## config.mk

```make
export PLATFORM = ihp-sg13g2
export DESIGN_NAME = ram_fifo_ctrl
export DESIGN_NICKNAME = d
export VERILOG_FILES = /design/src/rtl/ram_fifo_ctrl.sv
export SDC_FILE = /design/constraint.sdc
export NUM_CORES = 1
export LEC_CHECK = 0
export BUFFER_PORTS_ARGS = -buffer_cell sg13g2_buf_2
export CORE_AREA = 20 20 98 101
export DETAILED_ROUTE_END_ITERATION = 16
export DIE_AREA = 0 0 118 121
export GPL_TIMING_DRIVEN = 0
export PLACE_DENSITY = 0.8
export SLEW_MARGIN = 20
export SYNTH_ARGS = -nofsm -noshare
export SYNTH_HDL_FRONTEND = slang
export SYNTH_SLANG_ARGS = --single-unit
```

## constraint.sdc

```tcl
create_clock -name clk -period 1.3 [get_ports clk]
set_clock_uncertainty 0.05 [all_clocks]
set_input_delay 0.13 -clock clk [delete_from_list [all_inputs] [get_ports clk]]
set_output_delay 0.13 -clock clk [all_outputs]
set_load 0.01 [all_outputs]
```

## src/rtl/ram_fifo_ctrl.sv

```systemverilog
// Stream FIFO controller for a 64 x 8 single-port RAM with a registered read port.
// The one RAM port is shared between writes and reads by round-robin arbitration.
module ram_fifo_ctrl #(
   parameter int DW = 8,
   parameter int AW = 6
) (
   input  logic          clk,
   input  logic          rst_n,
   input  logic [DW-1:0] in_data,
   input  logic          in_valid,
   output logic          in_ready,
   output logic [DW-1:0] out_data,
   output logic          out_valid,
   input  logic          out_ready,
   output logic [DW-1:0] ram_data,
   output logic [AW-1:0] ram_addr,
   output logic          ram_we,
   input  logic [DW-1:0] ram_q,
   output logic [AW:0]   level,
   output logic          full,
   output logic          empty
);

   localparam logic [AW:0] DEPTH = {1'b1, {AW{1'b0}}};

   typedef enum logic {
      GRANT_WR = 1'b0,
      GRANT_RD = 1'b1
   } grant_t;

   logic [AW-1:0] wr_ptr_reg;
   logic [AW-1:0] rd_ptr_reg;
   logic [AW:0]   level_reg;
   logic          rd_pending_reg;
   logic          out_valid_reg;
   logic [DW-1:0] out_data_reg;
   grant_t        last_grant_reg;

   logic wr_req;
   logic rd_req;
   logic grant_wr;
   logic grant_rd;

   assign full  = (level_reg == DEPTH);
   assign empty = (level_reg == '0);

   // rst_n gating keeps the RAM port quiet while reset is held.
   assign wr_req = rst_n && in_valid && !full;
   assign rd_req = rst_n && !empty && !rd_pending_reg && (!out_valid_reg || out_ready);

   assign grant_wr = wr_req && (!rd_req || (last_grant_reg == GRANT_RD));
   assign grant_rd = rd_req && !grant_wr;

   assign ram_we    = grant_wr;
   assign ram_addr  = grant_wr ? wr_ptr_reg : rd_ptr_reg;
   assign ram_data  = in_data;
   assign in_ready  = grant_wr;
   assign out_data  = out_data_reg;
   assign out_valid = out_valid_reg;
   assign level     = level_reg;

   always_ff @(posedge clk or negedge rst_n) begin
      if (!rst_n) begin
         wr_ptr_reg     <= '0;
         rd_ptr_reg     <= '0;
         level_reg      <= '0;
         rd_pending_reg <= 1'b0;
         out_valid_reg  <= 1'b0;
         out_data_reg   <= '0;
         last_grant_reg <= GRANT_RD;
      end else begin
         if (grant_wr) begin
            wr_ptr_reg     <= wr_ptr_reg + AW'(1);
            level_reg      <= level_reg + (AW+1)'(1);
            last_grant_reg <= GRANT_WR;
         end else if (grant_rd) begin
            rd_ptr_reg     <= rd_ptr_reg + AW'(1);
            level_reg      <= level_reg - (AW+1)'(1);
            last_grant_reg <= GRANT_RD;
         end
         rd_pending_reg <= grant_rd;
         // A landing read beats a same-edge handshake; rd_req gating keeps this safe.
         if (rd_pending_reg) begin
            out_data_reg  <= ram_q;
            out_valid_reg <= 1'b1;
         end else if (out_valid_reg && out_ready) begin
            out_valid_reg <= 1'b0;
         end
      end
   end

endmodule

```

## ihp-sg13g2_excerpts/config.mk

```make
# From ihp-sg13g2/config.mk (excerpt)
# A value set with ?= is a default, which the design's own settings replace.
export DONT_USE_CELLS += \
sg13g2_lgcp_1 \
sg13g2_sighold \
sg13g2_slgcp_1 \
sg13g2_dfrbp_2
export CORE_MARGIN ?= 17.5
export PLACE_DENSITY ?= 0.65
export MIN_ROUTING_LAYER    ?= Metal2
export MAX_ROUTING_LAYER    ?= Metal5
```

## ihp-sg13g2_excerpts/tech.lef

```lef
# From ihp-sg13g2/lef/sg13g2_tech.lef (excerpt)
LAYER Metal2
  TYPE ROUTING ;
  DIRECTION VERTICAL ;
  PITCH 0.48 ;
  WIDTH 0.20 ;
END Metal2
LAYER Metal3
  TYPE ROUTING ;
  DIRECTION HORIZONTAL ;
  PITCH 0.42 ;
  WIDTH 0.20 ;
END Metal3
LAYER Metal4
  TYPE ROUTING ;
  DIRECTION VERTICAL ;
  PITCH 0.48 ;
  WIDTH 0.20 ;
END Metal4
LAYER Metal5
  TYPE ROUTING ;
  DIRECTION HORIZONTAL ;
  PITCH 0.42 ;
  WIDTH 0.20 ;
END Metal5
# From ihp-sg13g2/lef/sg13g2_stdcell.lef (excerpt)
SITE CoreSite
  CLASS CORE ;
  SIZE 0.48 BY 3.78 ;
END CoreSite
```

## ihp-sg13g2_excerpts/setRC.tcl

```tcl
# From ihp-sg13g2/setRC.tcl (excerpt)
# Resistance in kohm and capacitance in pF, per um of wire. Final timing uses extracted values instead.
set_layer_rc -layer Metal2 -resistance 2.53519E-03 -capacitance 1.69121E-04
set_layer_rc -layer Metal3 -resistance 1.54329E-03 -capacitance 1.82832E-04
set_layer_rc -layer Metal4 -resistance 6.31424E-04 -capacitance 1.66454E-04
set_layer_rc -layer Metal5 -resistance 6.84051E-04 -capacitance 8.57431E-05
set_wire_rc -signal -resistance 2.07259E-03 -capacitance 1.73072E-04
set_wire_rc -clock -resistance 2.48603E-03 -capacitance 1.44812E-04
```

## ihp-sg13g2_excerpts/cells.lib

```liberty
/* Parts of the Liberty data used for synthesis and timing (excerpt, values as in the source).
   Cells: for some kinds of gate, the type with the most instances after synthesis of the first run.
   Some cells of the worst setup path after synthesis of the first run are included. Some of that
   path's arcs have their delay table, with only the index points near the path's slews and loads.
   Where several tables fit an arc's edges, the slowest sets its delay; tables that set no delay on
   this path are left out. Further tables are examples, with their first few index points only.
   Everything else is left out. */
/* ihp-sg13g2/lib/sg13g2_stdcell_typ_1p20V_25C.lib */
library (sg13g2_stdcell_typ_1p20V_25C) {
  delay_model : table_lookup;
  capacitive_load_unit (1,pf);
  leakage_power_unit : "1pW";
  time_unit : "1ns";
  voltage_unit : "1V";
  nom_temperature : 25;
  nom_voltage : 1.2;
  operating_conditions (sg13g2_stdcell_typ_1p20V_25C) {
    process : 1;
    temperature : 25;
    voltage : 1.2;
  }
  power_lut_template (POWER_7x7ds1) {
    variable_1 : input_transition_time;
    variable_2 : total_output_net_capacitance;
  }
  lu_table_template (TIMING_DELAY_7x7ds1) {
    variable_1 : input_net_transition;
    variable_2 : total_output_net_capacitance;
  }
  power_lut_template (passive_POWER_7x1ds1) {
    variable_1 : input_transition_time;
  }
  cell (sg13g2_a221oi_1) {
    area : 14.5152;
    pin (Y) {
      direction : "output";
      function : "!((A1*A2)+(B1*B2)+C1)";
      timing () {
        related_pin : "B2";
        timing_sense : negative_unate;
        timing_type : combinational;
        when : "(A1 * !A2 * B1 * !C1)";
        cell_fall (TIMING_DELAY_7x7ds1) {
          index_1 ("0.0966, 0.174");
          index_2 ("0.001, 0.0234, 0.039");
          values ( \
            "0.0800068, 0.18212, 0.247017", \
            "0.100425, 0.214726, 0.282057" \
          );
        }
      }
    }
    pin (A1) {
      direction : "input";
      capacitance : 0.00296655;
    }
    pin (A2) {
      direction : "input";
      capacitance : 0.00300247;
    }
    pin (B1) {
      direction : "input";
      capacitance : 0.00292453;
    }
    pin (B2) {
      direction : "input";
      capacitance : 0.00302059;
    }
    pin (C1) {
      direction : "input";
      capacitance : 0.0028559;
    }
  }
  cell (sg13g2_and4_1) {
    area : 14.5152;
    pin (X) {
      direction : "output";
      function : "(A*B*C*D)";
      timing () {
        related_pin : "D";
        timing_sense : positive_unate;
        timing_type : combinational;
        cell_rise (TIMING_DELAY_7x7ds1) {
          index_1 ("0.174, 0.3294");
          index_2 ("0.001, 0.0234, 0.039");
          values ( \
            "0.188147, 0.272422, 0.317811", \
            "0.219707, 0.306693, 0.352879" \
          );
        }
      }
    }
    pin (A) {
      direction : "input";
      capacitance : 0.00236977;
    }
    pin (B) {
      direction : "input";
      capacitance : 0.00249579;
    }
    pin (C) {
      direction : "input";
      capacitance : 0.00249119;
    }
    pin (D) {
      direction : "input";
      capacitance : 0.00249915;
    }
  }
  cell (sg13g2_dfrbpq_1) {
    area : 48.9888;
    cell_leakage_power : 510.516;
    pin (Q) {
      direction : "output";
      function : "IQ";
    }
    pin (CLK) {
      direction : "input";
      capacitance : 0.00276968;
      internal_power () {
        rise_power (passive_POWER_7x1ds1) {
          index_1 ("0.0186, 0.0966, 0.174");
          values ( \
            "0.0110468, 0.0106605, 0.0106869" \
          );
        }
      }
    }
    pin (D) {
      direction : "input";
      capacitance : 0.00141962;
    }
    pin (RESET_B) {
      direction : "input";
      capacitance : 0.00508666;
    }
    ff (IQ,IQN) {
      clear : "RESET_B'";
      clocked_on : "CLK";
      next_state : "D";
    }
  }
  cell (sg13g2_mux2_1) {
    area : 18.144;
    cell_leakage_power : 246.339;
    pin (X) {
      direction : "output";
      function : "(!S*A0)+(S*A1)";
      internal_power () {
        related_pin : "S";
        rise_power (POWER_7x7ds1) {
          index_1 ("0.0186, 0.0966, 0.174");
          index_2 ("0.001, 0.0234");
          values ( \
            "0.00907677, 0.00945737", \
            "0.00898543, 0.00934673", \
            "0.00895423, 0.00924473" \
          );
        }
      }
    }
    pin (A0) {
      direction : "input";
      capacitance : 0.00278055;
    }
    pin (A1) {
      direction : "input";
      capacitance : 0.00288461;
    }
    pin (S) {
      direction : "input";
      capacitance : 0.00505031;
    }
  }
  cell (sg13g2_nand3_1) {
    area : 9.072;
    pin (Y) {
      direction : "output";
      function : "!(A*B*C)";
      timing () {
        related_pin : "C";
        timing_sense : negative_unate;
        timing_type : combinational;
        cell_fall (TIMING_DELAY_7x7ds1) {
          index_1 ("0.0186, 0.0966");
          index_2 ("0.001, 0.0234, 0.039");
          values ( \
            "0.0571511, 0.192513, 0.285443", \
            "0.0828929, 0.223763, 0.317191" \
          );
        }
      }
    }
    pin (A) {
      direction : "input";
      capacitance : 0.00287977;
    }
    pin (B) {
      direction : "input";
      capacitance : 0.00300949;
    }
    pin (C) {
      direction : "input";
      capacitance : 0.00297917;
    }
  }
  cell (sg13g2_nor3_2) {
    area : 16.3296;
    pin (Y) {
      direction : "output";
      function : "!(A+B+C)";
      timing () {
        related_pin : "B";
        timing_sense : negative_unate;
        timing_type : combinational;
        cell_rise (TIMING_DELAY_7x7ds1) {
          index_1 ("0.0186, 0.0966, 0.174");
          index_2 ("0.001, 0.0468");
          values ( \
            "0.0646975, 0.269395", \
            "0.0892436, 0.298488", \
            "0.103805, 0.324675" \
          );
        }
      }
    }
    pin (A) {
      direction : "input";
      capacitance : 0.00575969;
    }
    pin (B) {
      direction : "input";
      capacitance : 0.0057518;
    }
    pin (C) {
      direction : "input";
      capacitance : 0.00557185;
    }
  }
  cell (sg13g2_xnor2_1) {
    area : 14.5152;
    cell_leakage_power : 194.767;
    pin (Y) {
      direction : "output";
      function : "!(A^B)";
    }
    pin (A) {
      direction : "input";
      capacitance : 0.00562179;
    }
    pin (B) {
      direction : "input";
      capacitance : 0.00508831;
    }
  }
}
```

### After elaboration in Yosys (flattened, before gate mapping)

Cells that the tools add are included.
Widths: inputs -> output; s select.

| cells by class | value |
|---|---|
| add/sub/neg operators | 4 |
| equality and inequality tests | 1 |
| muxes and demuxes | 7 |
| bitwise operators | 1 |
| reductions and logical operators | 20 |

Operators by type and width:

| kind | number |
|---|---|
| $mux 7 | 2 |
| $add 6x1->6 const B | 2 |
| $logic_and 1x1->1 | 8 |
| $add 7x1->7 const B | 1 |
| $eq 7x7->1 const B | 1 |
| $logic_not 7->1 | 1 |
| $sub 7x1->7 const B | 1 |
| $logic_not 1->1 | 6 |
| $mux 6 | 1 |
| $mux 1 | 4 |
| $reduce_bool 2->1 | 2 |
| $logic_or 1x1->1 | 2 |
| $reduce_and 2->1 | 1 |
| $not 1->1 | 1 |

| storage, ports and cells | value |
|---|---|
| bits in registers | 30 |
| input bits | 20 |
| output and inout port bits | 34 |
| word-level logic and storage cells | 40 |

### Longest topological paths before layout

Gate-level depths: netlist of the first run.

| depth | value |
|---|---|
| word-level depth | 12 |
| mapped depth | 7 |
| depth with buffers taken out | 7 |

### Least setup slack after synthesis of the first run

No wires, ideal clock.

| timing | value |
|---|---|
| path kind | flip-flop to flip-flop |
| from | register level_reg[3], in the netlist level[3] |
| to | register wr_ptr_reg[5] |
| setup time | 0.122 ns |
| data arrival time | 1.212 ns |
| data required time | 1.128 ns |
| slack | -0.084 ns |
| cell stages (with the launch flop) | 7 |
| buffers on the path | 0 |
| clock period less this slack | 1.384 ns |
| path through | dfrbpq_1 > nor4_2 > a221oi_1 > nor3_2 > and4_1 > nand3_1 > xnor2_1 |

| on the way | value |
|---|---|
| cells in the longest elaborated chain, start to end | 8 |
| elaborated cells on any way between the ends | 11 |
| those cells by class | 1 x eq/ne; 10 x reduce/logical |

RTL lines:

| what | RTL line | RTL |
|---|---|---|
| start, declared | 33 | `logic [AW:0] level_reg;` |
| start signal, assigned | 74 | `level_reg <= level_reg + (AW+1)'(1);` |
| start signal, assigned | 78 | `level_reg <= level_reg - (AW+1)'(1);` |
| $logic_not 7->1 | 45 | `assign empty = (level_reg == '0);` |
| $logic_not 1->1 | 49 | `assign rd_req = rst_n && !empty && !rd_pending_reg && (!out_valid_reg \|\| out_ready);` |
| $logic_and 1x1->1 (3 in a row) | 49 |  |
| $logic_not 1->1 | 51 | `assign grant_wr = wr_req && (!rd_req \|\| (last_grant_reg == GRANT_RD));` |
| $logic_or 1x1->1 | 51 |  |
| $logic_and 1x1->1 (*) | 51 |  |
| end signal, assigned | 73 | `wr_ptr_reg <= wr_ptr_reg + AW'(1);` |
| end, declared | 31 | `logic [AW-1:0] wr_ptr_reg;` |

Mark *: on every way between the ends. The rest lies on a longest branch, timed or not.
A chain may end at the register's enable or synchronous reset.

### Worst setup path after layout of the first run

| timing | value |
|---|---|
| from | register level_reg[3], in the netlist level[3] |
| to | output port ram_addr[1] |

| on the way | value |
|---|---|
| cells in the longest elaborated chain, start to end | 9 |
| elaborated cells on any way between the ends | 12 |
| those cells by class | 1 x eq/ne; 1 x mux; 10 x reduce/logical |

RTL lines:

| what | RTL line | RTL |
|---|---|---|
| $logic_not 7->1 | 45 |  |
| $logic_not 1->1 | 49 |  |
| $logic_and 1x1->1 (3 in a row) | 49 |  |
| $logic_not 1->1 | 51 |  |
| $logic_or 1x1->1 | 51 |  |
| $logic_and 1x1->1 (*) | 51 |  |
| $mux 6 (*) | 55 | `assign ram_addr = grant_wr ? wr_ptr_reg : rd_ptr_reg;` |
| end, declared | 16 | `output logic [AW-1:0] ram_addr,` |

Marked as above.

### Cells and area after synthesis of the first run, for the excerpt's cell types

Instances and area:

| cell | number | total area (um^2) |
|---|---|---|
| dfrbpq_1 | 30 | 1469.7 |
| mux2_1 | 15 | 272.2 |
| xnor2_1 | 14 | 203.2 |
| nand3_1 | 5 | 45.4 |
| a221oi_1 | 3 | 43.5 |
| and4_1 | 2 | 29.0 |
| nor3_2 | 1 | 16.3 |
| types not in the excerpt (19) | 71 | 616.9 |
| all cells | 141 | 2696.2 |

### Slew, load and delay along the worst setup path after synthesis of the first run

No wires, ideal clock.

| launch | value |
|---|---|
| path kind | flip-flop to flip-flop |
| launch clock arrival | 0.0000 ns |

Arcs:

| cell | arc | transitions | slew at the input (ns) | load (pF) | arc delay (ns) |
|---|---|---|---|---|---|
| dfrbpq_1 | CLK to Q | rise to fall | 0.0000 | 0.0354 | 0.2267 |
| nor4_2 | C to Y | fall to rise | 0.1144 | 0.0122 | 0.1873 |
| a221oi_1 | B2 to Y | rise to fall | 0.1696 | 0.0088 | 0.1389 |
| nor3_2 | B to Y | fall to rise | 0.1034 | 0.0302 | 0.2246 |
| and4_1 | D to X | rise to rise | 0.2244 | 0.0114 | 0.2380 |
| nand3_1 | C to Y | rise to fall | 0.0726 | 0.0051 | 0.1003 |
| xnor2_1 | B to Y | fall to fall | 0.0740 | 0.0014 | 0.0965 |

| end of the path | value |
|---|---|
| data arrival time | 1.2121 ns |
| data required time | 1.1278 ns |
| slack | -0.0843 ns |

==> results.txt, run 1 <==
number of routed nets with antenna violations: 0
critical-path maximum fanout: 8
Least-Margin Pin Slew: 228.2 ps
Skew-Pair Late Insertion Delay: 220 ps
Metal3 Usage GRT: 0.08306
Worst Hold Class: primary input to flip-flop
leakage: 164.7 nW
sequential fraction of the synthesis area: 0.5451
fin cells: 246
GRT Metal2 Usage: 0.1673
delay-heaviest family, CP: simple AND/OR/NAND/NOR gates
Routed WL: 6248 µm
commonest register cell after synthesis: dfrbpq_1
htree depth: 3
Most common cell on crit path: buf_16
setup TNS: -5286 ps
Unique masters post-synth: 26
Die ar.: 0.01428 mm²
I/O pin cnt: 54
DRC: 0
first-pass GRT wire length: 9280 µm
pin count of the biggest net entering global routing: 9
post-route minimum period: 1596 ps
ANT cells: 0
Num CTS Buffers: 9
vias in the first global route: 1411
Synthesized Nets: 161
final core occ: 0.6586
Largest register FFs: 8
Die H: 121 µm
syn avg cell area: 19.12 µm²
nets: 261
Detailed Routing Iterations Pass 1: 4
tap cells: 0
PortBufs: 45
clock-pin slew on the worst setup and hold paths: 40 ps
via count of the routed design: 1409
Wirelength per Cell: 25.40 µm
design area: 0.003872 mm²
max incr delay on CP: 190 ps
RD Place Congestion: 0.5281
Final Cycle Share: 1.228
FMAX: 0.6265 GHz
cell breakdown of the critical path: nor4_2 > a221oi_1 > nor3_2 > buf_8 > buf_16 > buf_16 > mux2_1 > buf_2
Worst slew margin: 0.9090
mapped cell area: 0.002696 mm²
maximum capacitance violations: 0
commonest non-fill, non-tap cell in the layout: buf_2
Area growth syn-to-layout: 43.61%
Starting Density: 0.4586
final worst slack: -296.3 ps
Max rail drop VDD: 5.309 mV
DP Cell Count: 195
Max Root-Sink Buffers: 2
post-place instance area: 0.003182 mm²
proportion of layout cells with a drive suffix above 1: 0.3537
CORE AREA: 0.005879 mm²
most frequent cells in the layout: 52 x buf_2, 44 x buf_1, 25 x dfrbpq_1, 15 x mux2_1, 14 x xnor2_1
pwr dens: 992.4 mW/mm²
TritonCTS clock tree: done
status: finished with violations
DP HPWL: 4083 µm
failing checks: setup timing
CP startpoint kind: flip-flop
Via density: 5.728
floorplan row count: 20
CTS Sinks: 30
gr ovfl total: 0
FILL cells: 241
crit path DAT: 1420 ps
critical path class: flip-flop to output pin
Finish-stage setup viols: 28
GRT Util Overall: 0.06015
Most Used Layer, Global Route: Metal2
initial antenna violation count: 0
slowest CP cell: dfrbpq_2
max-fanout violation count: 0
Final Hold Viols: 0
GR Util Metal4: 0.003098
Syn Inst Count: 141
Max Slew Vio Count: 0
First DRT Iteration DRCs: 51
Chip Width: 118 µm
DP Worst Slack: -728.3 ps
Buffers & Inverters on Critical Path: 4
unrepaired setup endpoints after global routing: true
kind of end point of the critical path: output pin
post-synthesis register bit count: 30
Ys Warns: 1
Critical Path RT: 1120 ps
clk root buf: buf_4
## cell usage after synthesis, types with 2 or more instances
| cell type | number | area (µm²) |
|---|---|---|
| xor2_1 | 5 | 72.58 |
| buf_2 | 2 | 18.14 |
| dfrbpq_1 | 30 | 1470 |
| nand4_1 | 2 | 21.77 |
| and2_1 | 2 | 18.14 |
| mux2_1 | 15 | 272.2 |
| nand2_1 | 13 | 94.35 |
| buf_1 | 10 | 72.58 |
| nand2b_1 | 3 | 27.22 |
| nor2_1 | 9 | 65.32 |
| xnor2_1 | 14 | 203.2 |
| inv_1 | 7 | 38.10 |
| o21ai_1 | 7 | 63.50 |
| and4_1 | 2 | 29.03 |
| a21oi_1 | 3 | 27.22 |
| nand3_1 | 5 | 45.36 |
| a221oi_1 | 3 | 43.55 |
## per-stage QoR
| step | power (mW) | hold slack (ps) |
|---|---|---|
| finish | 3.843 | 58.44 |
| global placement | 3.013 | 220.6 |
| global route | 4.041 | 36.52 |
| CTS | 3.754 | 53.11 |
| detailed placement | 3.060 | 223.2 |
| floorplan | 2.614 | 177.0 |
## power by group
part           switching, mW  internal, mW  total, mW
sequential             0.230          1.83       2.06
clock                  0.232         0.300      0.533
combinational          0.561         0.685       1.25
total                   1.02          2.82       3.84
## metal layers
| layer | wire (µm) | vias up | part of all wire |
|---|---|---|---|
| Metal5 | 0 | - | 0 |
| Metal4 | 370 | 0 | 0.059 |
| Metal3 | 2626 | 60 | 0.42 |
| Metal2 | 3250 | 648 | 0.52 |
| Metal1 | - | 701 | - |
## worst reg2reg max path, delay by kind of cell (launching register included)
family | cells | stage delay [ps]
AOI/OAI and AO/OA | 1 | 160
xor gates and xnor gates | 1 | 110
and+or+nand+nor | 4 | 610
buffers and inverters | 3 | 330
DFF | 1 | 190
## area by class of cell
class	count	area (µm²)	share of cell area
Sequential cell	30	1479	0.3819
Multi-Input combinational cell	92	1138	0.2938
Timing Repair Buffer	89	910.8	0.2352
Clock buffer	14	166.9	0.04311
Buffer	12	127.0	0.03280
Inverter	7	39.92	0.01031
Clock inverter	2	10.89	0.002812
## final timing paths
check,from,end,slack [ps],depth (start not counted)
worst max-delay path,level[3],ram_addr[1],-300,8
worst min-delay path,ram_q[1],out_data[1],60,2
worst max register to register,level[3],wr_ptr_reg[5],-260,9
worst min register to register,wr_ptr_reg[5],wr_ptr_reg[5],230,1
max in group asynchronous,rst_n,out_data[7],810,3
min in group asynchronous,rst_n,rd_ptr_reg[3],80,1
## what timing repair did
action / 4_1_cts / 5_1_grt
setup buffers: 42 / 11
hold buffers: 0 / 0
pin swaps: 11 / 15
resized for setup: 22 / 18
setup endpoints to repair: 26 / 28
## cell families after synthesis
logic type / count (synthesis) / synth area share
flip-flops: 30 / 0.5451
AO/OA/AOI/OAI: 14 / 0.05451
buffers and inverters: 19 / 0.04778
multiplexers: 15 / 0.1009
AND/OR/NAND/NOR: 44 / 0.1494
XOR/XNOR: 19 / 0.1023
(Power assumes the default switching activity.)
==> run 2: changes to the inputs <==
--- a/config.mk
+++ b/config.mk
@@ -6,9 +6,11 @@
 export NUM_CORES = 1
 export LEC_CHECK = 0
 export BUFFER_PORTS_ARGS = -buffer_cell sg13g2_buf_2
-export CORE_AREA = 20 20 98 101
+export CELL_PAD_IN_SITES_DETAIL_PLACEMENT = 1
+export CELL_PAD_IN_SITES_GLOBAL_PLACEMENT = 1
+export CORE_AREA = 20 20 108 111
 export DETAILED_ROUTE_END_ITERATION = 16
-export DIE_AREA = 0 0 118 121
+export DIE_AREA = 0 0 128 131
 export GPL_TIMING_DRIVEN = 0
 export PLACE_DENSITY = 0.8
 export SLEW_MARGIN = 20
==> results.txt, run 2 (same netlist as run 1, synthesis figures left out) <==
setup TNS: -3937 ps (was -5286 ps)
maximum capacitance violations: 0 (unchanged)
FILL cells: 508 (was 241)
Chip Width: 128 µm (was 118 µm)
PortBufs: 45 (unchanged)
kind of end point of the critical path: output pin (unchanged)
cts hold-fix bufs: 0 (unchanged)
vias in the first global route: 1385 (was 1411)
Wirelength per Cell: 27.58 µm (was 25.40 µm)
GRT Util Overall: 0.05424 (was 0.06015)
failing checks: setup timing (unchanged)
number of routed nets with antenna violations: 0 (unchanged)
min-delay src: ram_q[7] (was ram_q[1])
htree depth: 3 (unchanged)
Max Slew Vio Count: 0 (unchanged)
TritonCTS clock tree: done (unchanged)
Hold Crit Depth: 2 (unchanged)
post-route minimum period: 1593 ps (was 1596 ps)
Starting Density: 0.3531 (was 0.4586)
RD Place Congestion: 0.5102 (was 0.5281)
Routed WL: 6508 µm (was 6248 µm)
critical path class: flip-flop to output pin (unchanged)
CORE AREA: 0.007637 mm² (was 0.005879 mm²)
critical-path maximum fanout: 8 (unchanged)
most frequent cells in the layout: 48 x buf_2, 41 x buf_1, 26 x dfrbpq_1, 15 x mux2_1, 14 x xnor2_1 (was 52 x buf_2, 44 x buf_1, 25 x dfrbpq_1, 15 x mux2_1, 14 x xnor2_1)
final worst slack: -292.8 ps (was -296.3 ps)
unrepaired setup endpoints after global routing: true (unchanged)
tap cells: 0 (unchanged)
Final Hold Viols: 0 (unchanged)
Worst Hold Class: primary input to flip-flop (unchanged)
gr ovfl total: 0 (unchanged)
FMAX: 0.6278 GHz (was 0.6265 GHz)
footprint of the multi-input gates: 0.001130 mm² (was 0.001138 mm²)
Worst slew margin: 0.9075 (was 0.9090)
pwr dens: 1017 mW/mm² (was 992.4 mW/mm²)
clk root buf: buf_4 (unchanged)
Die ar.: 0.01677 mm² (was 0.01428 mm²)
ANT cells: 0 (unchanged)
CTS Sinks: 30 (unchanged)
final hold slack: 54.12 ps (was 58.44 ps)
commonest non-fill, non-tap cell in the layout: buf_2 (unchanged)
Num CTS Buffers: 9 (unchanged)
Largest register FFs: 8 (unchanged)
register area: 0.001477 mm² (was 0.001479 mm²)
via count of the routed design: 1284 (was 1409)
max-fanout violation count: 0 (unchanged)
Via density: 5.441 (was 5.728)
worst-case reg-to-reg path depth: 9 (unchanged)
floorplan row count: 23 (was 20)
status: finished with violations (unchanged)
I/O pin cnt: 54 (unchanged)
nets: 251 (was 261)
CP startpoint kind: flip-flop (unchanged)
Skew-Pair Late Insertion Delay: 230 ps (was 220 ps)
crit path from: level[3] (unchanged)
initial antenna violation count: 0 (unchanged)
Finish-stage setup viols: 25 (was 28)
DP HPWL: 4585 µm (was 4083 µm)
proportion of layout cells with a drive suffix above 1: 0.3305 (was 0.3537)
crit path DAT: 1410 ps (was 1420 ps)
first-pass GRT wire length: 9640 µm (was 9280 µm)
Final Cycle Share: 1.225 (was 1.228)
DRC: 0 (unchanged)
Die H: 131 µm (was 121 µm)
Detailed Routing Iterations Pass 1: 4 (unchanged)
final core occ: 0.4878 (was 0.6586)
Critical Path RT: 1120 ps (about the same)
FF-to-FF Start: level[3] (unchanged)
First DRT Iteration DRCs: 79 (was 51)
Area growth syn-to-layout: 38.16% (was 43.61%)
Max rail drop VDD: 5.409 mV (was 5.309 mV)
Max Root-Sink Buffers: 2 (unchanged)
Pwr Total: 3.788 mW (was 3.843 mW)
Least-Margin Pin Slew: 231.9 ps (was 228.2 ps)
clock-pin slew on the worst setup and hold paths: 40 ps (about the same)
pin count of the biggest net entering global routing: 9 (unchanged)
leakage: 249.0 nW (was 164.7 nW)
==> run 2: cell type report <==
| type | instances | share of cell area |
|---|---|---|
| Clock buffer | 14 | 0.04481 |
| Buffer | 12 | 0.03410 |
| Sequential cell | 30 | 0.3965 |
| Clock inverter | 2 | 0.002923 |
| Inverter | 7 | 0.01072 |
| Timing Repair Buffer | 79 | 0.2075 |
| Multi-Input combinational cell | 92 | 0.3035 |
==> run 2: power by group <==
group	internal (mW)	total [mW]	switching (mW)
registers	1.83	2.06	0.227
clock network	0.301	0.550	0.249
logic	0.630	1.18	0.551
total	2.76	3.79	1.03
==> run 2: critical path: stages (launching register included) <==
cell and delay [ps]:
dfrbpq_2 190, nor4_2 200, a221oi_1 150, nor3_2 160, buf_8 110, buf_16 70
buf_16 70, mux2_1 150, buf_2 90
==> run 2: worst paths after layout <==
check / to / slack (ps)
min in group asynchronous: rd_ptr_reg[5] / 190
hold reg to reg: wr_ptr_reg[5] / 220
setup reg to reg: wr_ptr_reg[5] / -270
hold / removal: out_data[7] / 50
setup / recovery: ram_addr[4] / -290
max in group asynchronous: wr_ptr_reg[4] / 440
==> run 2: repair_timing <==
| action | in CTS | in global routing |
|---|---|---|
| setup buffers | 55 | 8 |
| pin swaps | 9 | 9 |
| endpoints found under the setup margin | 28 | 28 |
| resized for setup | 17 | 11 |
==> run 2: per-stage QoR <==
stage	worst slack (ps)	cells	instance area [µm²]
after global routing	-410.3	236	3725
after global placement	-439.7	186	3117
final	-292.8	236	3725
after floorplan	-30.79	141	2709
after CTS	-275.8	237	3661
after detailed placement	-842.9	195	3182
==> run 2: routing by layer <==
layer   up-vias  track usage  wire length (µm)
Metal2      588       0.1425              3694
Metal4        0            0                72
Metal1      682            -                 -
Metal3       14      0.08081              2741
Metal5        -            0                 0
==> run 3: changes to the inputs <==
--- a/config.mk
+++ b/config.mk
@@ -8,11 +8,11 @@
 export BUFFER_PORTS_ARGS = -buffer_cell sg13g2_buf_2
 export CELL_PAD_IN_SITES_DETAIL_PLACEMENT = 1
 export CELL_PAD_IN_SITES_GLOBAL_PLACEMENT = 1
-export CORE_AREA = 20 20 108 111
+export CORE_AREA = 20 20 104 107
 export DETAILED_ROUTE_END_ITERATION = 16
-export DIE_AREA = 0 0 128 131
+export DIE_AREA = 0 0 124 127
 export GPL_TIMING_DRIVEN = 0
-export PLACE_DENSITY = 0.8
+export PLACE_DENSITY = 0.83
 export SLEW_MARGIN = 20
 export SYNTH_ARGS = -nofsm -noshare
 export SYNTH_HDL_FRONTEND = slang
==> constraint.sdc (replaced) <==
create_clock -name clk -period 1.65 [get_ports clk]
set_clock_uncertainty 0.05 [all_clocks]
set_input_delay 0.165 -clock clk [delete_from_list [all_inputs] [get_ports clk]]
set_output_delay 0.165 -clock clk [all_outputs]
set_load 0.01 [all_outputs]
==> results.txt, run 3 (same netlist as run 1, synthesis figures left out) <==
critical path class: flip-flop to output pin (unchanged)
Starting Density: 0.3882 (was 0.3531)
Worst Hold Class: primary input to flip-flop (unchanged)
TritonCTS clock tree: done (unchanged)
number of routed nets with antenna violations: 0 (unchanged)
clock-pin slew on the worst setup and hold paths: 40 ps (about the same)
Largest register FFs: 8 (unchanged)
vias in the first global route: 1384 (was 1385)
kind of end point of the critical path: output pin (unchanged)
Critical Path RT: 1430 ps (was 1120 ps)
Die H: 127 µm (was 131 µm)
CP startpoint kind: flip-flop (unchanged)
slowest CP cell: nor4_2 (unchanged)
RD Place Congestion: 0.5370 (was 0.5102)
Worst R2R Setup Slack: 40 ps (was -270 ps)
maximum capacitance violations: 0 (unchanged)
ANT cells: 0 (unchanged)
via count of the routed design: 1271 (was 1284)
unrepaired setup endpoints after global routing: true (unchanged)
Num CTS Buffers: 9 (unchanged)
Max rail drop VDD: 3.539 mV (was 5.409 mV)
commonest non-fill, non-tap cell in the layout: buf_2 (unchanged)
FILL cells: 482 (was 508)
proportion of layout cells with a drive suffix above 1: 0.3348 (was 0.3305)
First DRT Iteration DRCs: 65 (was 79)
failing checks: setup timing (unchanged)
Max Root-Sink Buffers: 2 (unchanged)
final hold slack: 98.11 ps (was 54.12 ps)
Detailed Routing Iterations Pass 1: 4 (unchanged)
Routed WL: 6303 µm (was 6508 µm)
Die ar.: 0.01575 mm² (was 0.01677 mm²)
Wirelength per Cell: 27.40 µm (was 27.58 µm)
Final Cycle Share: 1.006
max-fanout violation count: 0 (unchanged)
Finish-stage setup viols: 5 (was 25)
Worst slew margin: 0.8449 (was 0.9075)
critical-path maximum fanout: 8 (unchanged)
DRC: 0 (unchanged)
floorplan row count: 22 (was 23)
final worst slack: -10.40 ps (was -292.8 ps)
DP HPWL: 4507 µm (was 4585 µm)
leakage: 206.3 nW (was 249.0 nW)
status: finished with violations (unchanged)
FMAX: 0.6023 GHz
cts hold-fix bufs: 0 (unchanged)
Least-Margin Pin Slew: 388.8 ps (was 231.9 ps)
tap cells: 0 (unchanged)
I/O pin cnt: 54 (unchanged)
initial antenna violation count: 0 (unchanged)
setup TNS: -34.10 ps (was -3937 ps)
Max Slew Vio Count: 0 (unchanged)
Skew-Pair Late Insertion Delay: 210 ps (was 230 ps)
PortBufs: 45 (unchanged)
CTS Sinks: 30 (unchanged)
nets: 250 (was 251)
htree depth: 3 (unchanged)
pwr dens: 804.3 mW/mm² (was 1017 mW/mm²)
first-pass GRT wire length: 9676 µm (was 9640 µm)
Area growth syn-to-layout: 33.92% (was 38.16%)
GRT Util Overall: 0.05668 (was 0.05424)
crit path DAT: 1450 ps (was 1410 ps)
clk root buf: buf_4 (unchanged)
most frequent cells in the layout: 52 x buf_2, 34 x buf_1, 26 x dfrbpq_1, 15 x mux2_1, 14 x xnor2_1 (was 48 x buf_2, 41 x buf_1, 26 x dfrbpq_1, 15 x mux2_1, 14 x xnor2_1)
CORE AREA: 0.006946 mm² (was 0.007637 mm²)
Final Hold Viols: 0 (unchanged)
cell breakdown of the critical path: nor4_2 > a221oi_1 > buf_1 > nor3_2 > buf_8 > buf_16 > mux2_1 > buf_2 (was nor4_2 > a221oi_1 > nor3_2 > buf_8 > buf_16 > buf_16 > mux2_1 > buf_2)
max incr delay on CP: 220 ps (was 200 ps)
pin count of the biggest net entering global routing: 9 (unchanged)
gr ovfl total: 0 (unchanged)
post-route minimum period: 1660 ps
Via density: 5.526 (was 5.441)
Chip Width: 124 µm (was 128 µm)
run 3: cell types whose count changed in the layout (fill, tap and decap cells not counted), moves of 2 or more:
cell and delta:
buf_16 -2, buf_1 -7, buf_4 -2, buf_2 +4
nand2_2 -3, nand2_1 +3
run 3: critical path, delay by kind of cell (launching register included):
kind,cells,cell delay (ps)
mux,1,150
flops,1,190
compound gates,1,140
buf+inv,4,380
simple gates,2,360
run 3: where the power goes:
part | total (mW) | switching [mW] | internal, mW
registers | 1.62 | 0.172 | 1.44
clock network | 0.371 | 0.169 | 0.203
logic | 0.918 | 0.428 | 0.490
run 3: stage by stage:
stage,power [mW],worst slack [ps],cell area (µm²),instances,utilization
after floorplan,2.047,241.8,2696,141,-
after CTS,2.880,3.804,3507,225,0.5050
after detailed placement,2.410,-403.3,3163,194,0.4553
after global routing,3.068,-90.16,3611,230,0.5199
after global placement,2.371,-193.4,3104,186,0.4470
final,2.904,-10.40,3611,230,0.5199
run 3: worst paths after layout:
check,startpoint,end,cells after the start
max in group asynchronous,rst_n,out_data[2],3
worst min-delay path,ram_q[7],out_data[7],2
worst max register to register,level[3],wr_ptr_reg[5],9
min in group asynchronous,rst_n,rd_ptr_reg[3],1
worst min register to register,wr_ptr_reg[5],wr_ptr_reg[5],1
worst max-delay path,level[3],ram_addr[4],8
run 3: layout make-up:
class | count | area [µm²] | area share
sequential | 30 | 1477 | 0.4090
multi-input combinational | 92 | 1127 | 0.3121
timing repair buffer | 79 | 743.9 | 0.2060
clock buffer | 9 | 130.6 | 0.03618
buffer | 11 | 81.65 | 0.02261
inverter | 7 | 39.92 | 0.01106
clock inverter | 2 | 10.89 | 0.003015
run 3: repair_timing:
action	CTS	global route
gates cloned	0	0
pin swaps	6	8
setup endpoints to repair	15	15
resized for setup	16	10
setup buffers	23	9
run 3: metal layers:
| layer | GRT usage | routed length (µm) | up-vias |
|---|---|---|---|
| Metal3 | 0.08159 | 2629 | 19 |
| Metal5 | 0 | 0 | - |
| Metal1 | - | - | 676 |
| Metal4 | 0.001219 | 110 | 0 |
| Metal2 | 0.1545 | 3563 | 576 |
